`src/rtl/mmio_io_unit.sv`:
```
// mmio_io_unit: memory-mapped I/O slave for the RV32I MEM stage.
// Four word registers live in a 16-byte window at IO_BASE: OUT latch,
// synchronized IN, sticky rising-edge flags (W1C) and a free-running timer.
// Read data is registered so it lines up with data memory's registered q.
module mmio_io_unit #(
  parameter int          XLEN     = 32,
  parameter logic [31:0] IO_BASE  = 32'h0000_0200,
  parameter int          IO_WIDTH = 11
) (
  input  logic                clock,
  input  logic                reset,
  input  logic [XLEN-1:0]     address,
  input  logic [XLEN-1:0]     wdata,
  input  logic                wren,
  output logic                io_hit,
  output logic [XLEN-1:0]     rdata,
  output logic                rdata_is_io,
  input  logic [IO_WIDTH-1:0] io_input_bus,
  output logic [IO_WIDTH-1:0] io_output_bus
);

  localparam logic [XLEN-1:0] BASE = XLEN'(IO_BASE);

  logic [IO_WIDTH-1:0] r_out;
  logic [IO_WIDTH-1:0] r_sync1, r_sync2, r_sync3;
  logic [IO_WIDTH-1:0] r_edge;
  logic [31:0]         r_timer;
  logic [XLEN-1:0]     r_rdata;
  logic                r_rdata_is_io;

  logic                w_wr;
  logic [1:0]          w_ofs;
  logic [IO_WIDTH-1:0] w_w1c;
  logic [IO_WIDTH-1:0] w_rise;
  logic [XLEN-1:0]     w_rmux;

  assign io_hit        = (address[XLEN-1:4] == BASE[XLEN-1:4]);
  assign w_ofs         = address[3:2];
  assign w_wr          = wren & io_hit;
  assign w_rise        = r_sync2 & ~r_sync3;
  assign w_w1c         = (w_wr && w_ofs == 2'd2) ? wdata[IO_WIDTH-1:0] : '0;
  assign rdata         = r_rdata;
  assign rdata_is_io   = r_rdata_is_io;
  assign io_output_bus = r_out;

  // Read mux over pre-edge register values; IN reads sync2, not sync1
  always_comb begin
    w_rmux = '0;
    if (io_hit) begin
      case (w_ofs)
        2'd0:    w_rmux = {{(XLEN-IO_WIDTH){1'b0}}, r_out};
        2'd1:    w_rmux = {{(XLEN-IO_WIDTH){1'b0}}, r_sync2};
        2'd2:    w_rmux = {{(XLEN-IO_WIDTH){1'b0}}, r_edge};
        default: w_rmux = XLEN'(r_timer);
      endcase
    end
  end

  // Registered read path, updated every cycle (no read enable)
  always_ff @(posedge clock) begin
    if (reset) begin
      r_rdata       <= '0;
      r_rdata_is_io <= 1'b0;
    end else begin
      r_rdata       <= w_rmux;
      r_rdata_is_io <= io_hit;
    end
  end

  // Output latch; full-word stores only, upper bits dropped
  always_ff @(posedge clock) begin
    if (reset)                      r_out <= '0;
    else if (w_wr && w_ofs == 2'd0) r_out <= wdata[IO_WIDTH-1:0];
  end

  // Three-flop input chain: sync1/sync2 resolve metastability, sync3 is the edge history
  always_ff @(posedge clock) begin
    if (reset) begin
      r_sync1 <= '0;
      r_sync2 <= '0;
      r_sync3 <= '0;
    end else begin
      r_sync1 <= io_input_bus;
      r_sync2 <= r_sync1;
      r_sync3 <= r_sync2;
    end
  end

  // Sticky rising-edge flags; a coincident set beats the write-1-to-clear
  always_ff @(posedge clock) begin
    if (reset) r_edge <= '0;
    else       r_edge <= (r_edge & ~w_w1c) | w_rise;
  end

  // Free-running timer; a store replaces that cycle's increment
  always_ff @(posedge clock) begin
    if (reset)                      r_timer <= '0;
    else if (w_wr && w_ofs == 2'd3) r_timer <= wdata[31:0];
    else                            r_timer <= r_timer + 32'd1;
  end

endmodule

```
`config.mk`:
```
export PLATFORM = ihp-sg13g2
export DESIGN_NAME = mmio_io_unit
export DESIGN_NICKNAME = d
export VERILOG_FILES = /design/src/rtl/mmio_io_unit.sv
export SDC_FILE = /design/constraint.sdc
export NUM_CORES = 1
export LEC_CHECK = 0
export BUFFER_PORTS_ARGS = -buffer_cell sg13g2_buf_1
export CORE_ASPECT_RATIO = 0.9
export CORE_MARGIN = 20
export CORE_UTILIZATION = 50
export DETAILED_ROUTE_END_ITERATION = 16
export PLACE_DENSITY = 0.79
export SLEW_MARGIN = 30
export SYNTH_ARGS = -nofsm -noshare
export SYNTH_HDL_FRONTEND = slang
export SYNTH_SLANG_ARGS = --single-unit
```
`constraint.sdc`:
```
create_clock -name clock -period 1.45 [get_ports clock]
set_input_delay 0.2175 -clock clock [delete_from_list [all_inputs] [get_ports clock]]
set_output_delay 0.2175 -clock clock [all_outputs]
set_load 0.03 [all_outputs]
```
==> results of run 1 <==
## how the worst max path moves through the flow
stage	slack [ns]	to	startpoint
2_1_floorplan	0.08	rdata[17]	address[7]
3_3_place_gp	0.02	io_output_bus[1]	address[7]
3_5_place_dp	-0.07	io_output_bus[0]	address[7]
4_1_cts	0.03	r_timer[31]	r_timer[3]
5_1_grt	-0.06	r_timer[20]	r_timer[3]
6_report	0.02	r_timer[31]	r_timer[12]
## through the flow
stage | hold WS [ns] | cells | TNS (ns) | util
2_1_floorplan | 0.246 | 628 | 0 | -
4_1_cts | 0.000112 | 832 | 0 | 0.706
5_1_grt | 0.00413 | 837 | -0.0839 | 0.711
3_5_place_dp | 0.250 | 765 | -0.511 | 0.617
6_report | 0.0457 | 837 | 0 | 0.711
3_3_place_gp | 0.247 | 765 | 0 | 0.617
## critical path: stages, from the launching register on
cell and delay [ns]:
dfrbpq_1 0.24, nand4_1 0.32, nor4_1 0.34, and4_1 0.24, xnor2_1 0.10, a21oi_1 0.07
## power groups by stage
stage	Combinational, mW	Sequential, mW	Clock, mW
2_1_floorplan	0.158	4.59	0
3_3_place_gp	0.224	4.60	0
3_5_place_dp	0.234	4.60	0
4_1_cts	0.253	4.57	4.60
5_1_grt	0.293	4.57	4.78
6_report	0.268	4.57	4.57
## layer usage
metal	GRT usage	routed length (µm)
Metal2	0.224	11100
Metal3	0.124	8820
Metal4	0.000404	1070
Metal5	0	4
## logic make-up after synthesis
family | count (synthesis)
flops | 120
buf+inv | 61
compound gates | 77
xor+xnor | 28
mux | 13
simple gates | 209
other cells | 1
## sequential cells by signal, indices dropped and copies added, names as in the netlist
signal         flops
r_timer           32
rdata             32
io_output_bus     11
r_edge            11
r_sync1           11
r_sync2           11
r_sync3           11
rdata_is_io        1
## area by class of cell
| cell class | instances | share of cell area |
|---|---|---|
| multi-input cells | 327 | 0.262 |
| clock inverters | 8 | 0.00321 |
| tie cells | 120 | 0.0643 |
| clock buffers | 49 | 0.111 |
| flip-flops and latches | 120 | 0.434 |
| inverters | 18 | 0.00723 |
| repair buffers | 195 | 0.118 |
## repair_timing
action / in CTS / in global routing
hold buffers: 10 / 3
setup endpoints to repair: 0 / 14
endpoints found under the hold margin: 10 / 3
resized for setup: 0 / 3
setup buffers: 0 / 2
## placed cells by master, fill, tap and decap left out
master,instances
and3_1,4
nand2_1,19
tiehi,120
nand2b_1,12
buf_4,4
xnor2_1,12
nor3_2,2
o21ai_1,32
nor2b_1,33
nor4_2,3
mux4_1,11
buf_2,12
or3_1,1
nand4_1,19
buf_16,16
mux2_1,2
dlygate4sd3_1,13
xor2_1,16
nor2_1,26
nand3_1,12
a21oi_1,44
or4_1,6
dfrbpq_1,120
nor3_1,15
inv_1,26
a221oi_1,1
and2_1,37
buf_1,165
and4_1,5
buf_8,34
nor4_1,4
or2_1,11
==> run metrics, run 1 <==
area occupied by multi-input gates 3550 µm²; Reg2Reg Launch Point r_timer[12]; largest net degree at the start of global routing 17; most frequent cells after synthesis dfrbpq_1 (120), a21oi_1 (44), and2_1 (37); Fill cells 823; clk slew on worst S/H paths 0.02 ns; cell count of the worst reg-to-reg path 5; P_sw 1.44 mW; core footprint 19100 µm²; sequential cell area 5880 µm²; critical path required time 1.70 ns; Post-Synthesis Cells 509; register area share after synthesis 0.590; Simple-Gate Fraction of Synth Area 0.197; final worst path period share 0.984; Worst VDD drop 18.0 mV; chip width 189 µm; vias 4569; Num CTS Buffers 49; ANT cells 0; Port Buffers 120; Unique masters post-synth 31; Design Area, Final 13500 µm²; Setup Skew 0.0238 ns; post-place setup slack -0.0729 ns; max-fanout violation count 1; WS Path Type flip-flop to flip-flop; FMAX 0.701 GHz; Starting DRT DRC Count 295; Max-Cap Viols 0; Int Pwr 7.96 mW; failing checks max-fanout violations; HP Class primary input to flip-flop; via/cell ratio 5.46; Post-route DRC 0; clock root cell buf_8; Setup crit start kind flip-flop; end point of the worst hold path r_timer[12]; R2R setup slack 0.02 ns; dpl hpwl 15500 µm; Rows 34; nets@finish 909; DIE AREA 32900 µm²; clock sinks 120; die height 174 µm; most numerous cell in the Yosys netlist dfrbpq_1; io pins 123; Sw Ratio 0.153; Cell Area, Placed 11800 µm²; share of layout cells above drive strength 1 0.0848; post-synth top area share 0.590; multiplexer area fraction after synthesis 0.0457; clock latency on the worst-skew pair 0.37 ns; DR WL/cell 25.1 µm; area leader, netlist dfrbpq_1; first-pass GRT wire length 31400 µm; Crit path arrival time 1.68 ns; Pleak 442 nW; Slew Viols, Final 0; Initial Utilization 0.523; status finished with violations; placer's final routability congestion estimate 0.587; R2R Path End r_timer[31]; initial antenna violation count 0; Comb power frac 0.029; Tot GR Track Use 0.0842; Synth-to-Final Area Change 35.9%; Clock Power Share 0.486; CTS tree done; xor and xnor fraction of the mapped netlist area 0.0408; main combinational cell family by area after synthesis simple AND/OR/NAND/NOR gates; Most used DFF post-synth dfrbpq_1; synthesized area 9970 µm²; synth top area cells dfrbpq_1 (59%), mux4_1 (4.2%), a21oi_1 (4.0%); Worst slew margin 0.872; Least-Margin Pin Slew 0.320 ns; PnR worst setup slack 0.0230 ns; Final ANT Viol Nets 0; Clock Path Buffers 3; final count of hold timing violations 0; Worst Hold Launch wdata[12]; CP Max Fanout 6; compound-cell area share of the yosys netlist 0.0706; Final setup viols 0; global route overflow 0; Pre-Repair DR Iteration Count 5; Cell Pwr Density 694 nW/µm²; Synth warnings 1; Seq cells post-synth 120; hold depth 3; final WL 21000 µm; Final Power 9.40 mW; TAP cells 0; CP endpoint kind flip-flop; Flop pwr share 0.486; number of global-route vias before repair 4483; syn_area_per_cell 19.6 µm²; H-tree depth 5; Period minus WS final 1.43 ns
No activity file was read; power rests on OpenSTA's default activity.
==> inputs of run 2 (changes only) <==
- CORE_MARGIN: 20 -> 30
==> run metrics, run 2 (synthesis gave the netlist of run 1 again) <==
Layout Utilization 0.690; Pleak 480 nW; DR WL/cell 26.3 µm; Clock Path Buffers 3; Setup crit start kind flip-flop; share of layout cells above drive strength 1 0.0899; first-pass GRT wire length 33000 µm; Initial Utilization 0.508; critical path required time 1.68 ns; Final Power 9.37 mW; FMAX 0.747 GHz; WS Path Type flip-flop to flip-flop; final WL 21900 µm; max-fanout violation count 1; Top Usage Layer GRT Metal2; CTS tree done; DIE AREA 40500 µm²; status finished with violations; Metal3 usage 0.116; PnR worst setup slack 0.111 ns; grt Metal4 use 0; Worst slew margin 0.875; clock sinks 120; Num CTS Buffers 49; die height 194 µm; Worst VDD drop 9.37 mV; most frequent cells in the layout buf_1 (162), dfrbpq_1 (120), tiehi (120); Starting DRT DRC Count 321; Least-Margin Pin Slew 0.312 ns; vias 4532; global route overflow 0; H-tree depth 5; Tot GR Track Use 0.0723; Post-route DRC 0; commonest non-fill, non-tap cell in the layout buf_1; post-place setup slack -0.0553 ns; core footprint 19600 µm²; Max-Cap Viols 0; final count of hold timing violations 0; Slew Viols, Final 0; via/cell ratio 5.43; clock latency on the worst-skew pair 0.36 ns; nets@finish 906; final worst path period share 0.924; Pre-Repair DR Iteration Count 4; clk slew on worst S/H paths 0.02 ns; number of global-route vias before repair 4607; Setup Skew 0.00445 ns; GR Util Metal2 0.181; HP Class primary input to flip-flop; cell count of the worst reg-to-reg path 5; CP Max Fanout 7; chip width 209 µm; Port Buffers 120; TAP cells 0; Period minus WS final 1.34 ns; RSZ-0062 raised after global routing no; Crit path arrival time 1.57 ns; Cell Pwr Density 692 nW/µm²; io pins 123; hold depth 2; ANT cells 0; Synth-to-Final Area Change 35.9%; dpl hpwl 16900 µm; Rows 35; placer's final routability congestion estimate 0.602; Final setup viols 0; CP endpoint kind flip-flop; clock root cell buf_8; failing checks max-fanout violations; Final ANT Viol Nets 0; initial antenna violation count 0; largest net degree at the start of global routing 17
## run 2: final timing paths
| path | startpoint | end | slack (ns) |
|---|---|---|---|
| min | io_input_bus[10] | r_sync1[10] | 0.01 |
| min reg2reg | r_sync1[7] | r_sync2[7] | 0.25 |
| max | r_timer[17] | r_timer[28] | 0.11 |
| max reg2reg | r_timer[17] | r_timer[28] | 0.11 |
## run 2: critical path, cell delays in order (launching register included)
cell and delay, ns:
dfrbpq_1 0.25, nand4_1 0.28, or4_1 0.32, nor3_1 0.17, xnor2_1 0.12, a21oi_1 0.07
## run 2: what timing repair did
item	4_1_cts	5_1_grt
endpoints found under the setup margin	0	16
gates resized for setup	0	4
hold buffers	9	1
hold endpoints to repair	9	1
setup buffers	0	3
## run 2: area by class of cell
type                       instances  area (µm²)
clock inverter                     8        43.5
multi-input combinational        327        3560
fill                             858        6070
clock buffer                      49        1500
timing repair buffer             192        1590
tie                              120         871
sequential                       120        5880
inverter                          18        98.0
## run 2: power by group
part | internal, mW | switching (mW)
combinational | 0.126 | 0.134
clock | 3.28 | 1.27
sequential | 4.55 | 0.0165
## run 2: metrics by stage
step                      hold WS, ns  cell area, µm²  std cells  setup TNS [ns]
final                          0.0109           13500        834               0
after global routing          0.00555           13500        834               0
after global placement          0.248           11800        764         -0.0720
after floorplan                 0.246           10800        628               0
after detailed placement        0.249           11800        764          -0.883
after CTS                    0.000800           13500        830               0
## run 2: per-layer routing
| layer | routed length, µm | vias up |
|---|---|---|
| Metal2 | 11300 | 2019 |
| Metal3 | 9830 | 143 |
| Metal1 | - | 2368 |
| Metal4 | 736 | 2 |
| Metal5 | 19 | - |
==> inputs of run 3 (changes only) <==
- CORE_UTILIZATION: 50 -> 55
- PLACE_DENSITY: 0.79 -> 0.82
- clock period: 1.45 -> 1.28 ns (I/O delays scaled with it)
==> run metrics, run 3 (synthesis gave the netlist of run 1 again) <==
final worst path period share 1.02; Num CTS Buffers 49; final WL 24000 µm; RSZ-0062 raised after global routing yes; P_sw 1.66 mW; Final Power 10.7 mW; placer's final routability congestion estimate 0.603; wire length on Metal4 1410 µm; hold_ws 0.0225 ns; Int Pwr 9.02 mW; Worst Hold Launch wdata[27]; H-tree depth 5; critical path required time 1.51 ns; cell count of the worst reg-to-reg path 7; Layout Utilization 0.786; Flop pwr share 0.485; Tot GR Track Use 0.0835; number of global-route vias before repair 4830; FMAX 0.767 GHz; nets@finish 933; Worst slew margin 0.895; Least-Margin Pin Slew 0.263 ns; Setup Skew 0.0123 ns; clock latency on the worst-skew pair 0.36 ns; area occupied by multi-input gates 3570 µm²; end point of the worst hold path r_timer[27]; dpl cells 787; grt Metal4 use 0.00342; most frequent cells in the layout buf_1 (180), tiehi (120), dfrbpq_1 (117); Layout Cells excl Fill 861; final count of hold timing violations 0; failing checks max-fanout violations, negative setup slack; Pre-Repair DR Iteration Count 4; die height 188 µm; CP Max Fanout 7; R2R setup slack -0.02 ns; dpl hpwl 17200 µm; initial antenna violation count 0; CP endpoint kind flip-flop; Port Buffers 120; DIE AREA 37900 µm²; first-pass GRT wire length 35900 µm; clk slew on worst S/H paths 0.02 ns; Clock Power Share 0.486; Reg2Reg Launch Point r_timer[2]; HP Class primary input to flip-flop; DR WL/cell 27.9 µm; global route overflow 0; clock sinks 120; Final ANT Viol Nets 0; Synth-to-Final Area Change 39.3%; commonest non-fill, non-tap cell in the layout buf_1; Period minus WS final 1.30 ns; Worst VDD drop 13.3 mV; TAP cells 0; Metal3 usage 0.129; Final setup viols 3; Initial Utilization 0.564; via/cell ratio 5.60; Fill cells 637; Metal2 Routed Length 12300 µm; largest net degree at the start of global routing 17; Rows 33; io pins 123; clock root cell buf_8; Max-Cap Viols 0; WS Path Type flip-flop to flip-flop; post-place setup slack -0.129 ns; vias 4821; Clock Path Buffers 3; core footprint 17700 µm²; R2R Path End r_timer[30]; Setup crit start kind flip-flop; GR Util Metal2 0.211; Comb power frac 0.029; Starting DRT DRC Count 349; Sw Ratio 0.155; Post-route DRC 0; Slew Viols, Final 0; Top Usage Layer GRT Metal2; ANT cells 0; status finished with violations; Pleak 354 nW; chip width 202 µm; Cell Pwr Density 768 nW/µm²; max-fanout violation count 1; sequential cell area 5880 µm²; Crit path arrival time 1.54 ns; share of layout cells above drive strength 1 0.102; WL Metal3 10300 µm; PnR worst setup slack -0.0241 ns; CTS tree done; hold depth 3
## run 3: cell count changes in the layout (fill, tap and decap cells not counted), moves of 3 or more
cell	change
buf_2	+3
dfrbpq_1	-3
buf_1	+18
dfrbpq_2	+3
buf_8	+5
## run 3: area by class of cell
cell class	instances	area share
clock inverter	8	0.00313
clock buffer	49	0.108
inverter	18	0.00718
sequential	120	0.424
tie	120	0.0627
multi-input combinational	327	0.257
timing repair buffer	219	0.138
## run 3: worst max-delay path by stage
stage / to / cells after the start / start / slack (ns)
3_3_place_gp: r_timer[8] / 8 / address[7] / -0.09
5_1_grt: r_timer[19] / 8 / r_timer[0] / -0.08
6_report: r_timer[30] / 7 / r_timer[2] / -0.02
4_1_cts: r_timer[19] / 8 / r_timer[0] / -0.02
3_5_place_dp: r_timer[3] / 8 / address[7] / -0.13
2_1_floorplan: rdata[17] / 8 / address[7] / -0.06
## run 3: power groups by stage
stage | registers, mW | logic [mW] | clock network, mW
2_1_floorplan | 5.20 | 0.179 | 0
3_3_place_gp | 5.21 | 0.253 | 0
3_5_place_dp | 5.21 | 0.265 | 0
4_1_cts | 5.18 | 0.292 | 5.20
5_1_grt | 5.18 | 0.335 | 5.41
6_report | 5.18 | 0.308 | 5.19
## run 3: timing repair
action | 4_1_cts | 5_1_grt
setup endpoints to repair | 16 | 18
pin swaps | 6 | 7
hold buffers | 11 | 1
resized for setup | 4 | 8
cloned | 0 | 0
hold endpoints to repair | 11 | 1
setup buffers | 4 | 1
## run 3: metrics by stage
stage	instance area [µm²]	TNS (ns)
2_1_floorplan	10800	-1.23
3_3_place_gp	12000	-3.00
3_5_place_dp	12000	-5.62
4_1_cts	13800	-0.0607
5_1_grt	13900	-0.485
6_report	13900	-0.0447
## run 3: metal layers
layer | part of all wire | vias up
Metal3 | 0.43 | 228
Metal5 | 0.00092 | -
Metal1 | - | 2422
Metal2 | 0.51 | 2169
Metal4 | 0.059 | 2
## run 3: worst max-delay path, cell delays in order, from the launching register on
cell	delay [ns]
dfrbpq_1	0.18
nand4_1	0.11
buf_2	0.11
buf_1	0.16
or4_1	0.26
nor3_1	0.14
xnor2_1	0.12
a21oi_1	0.08
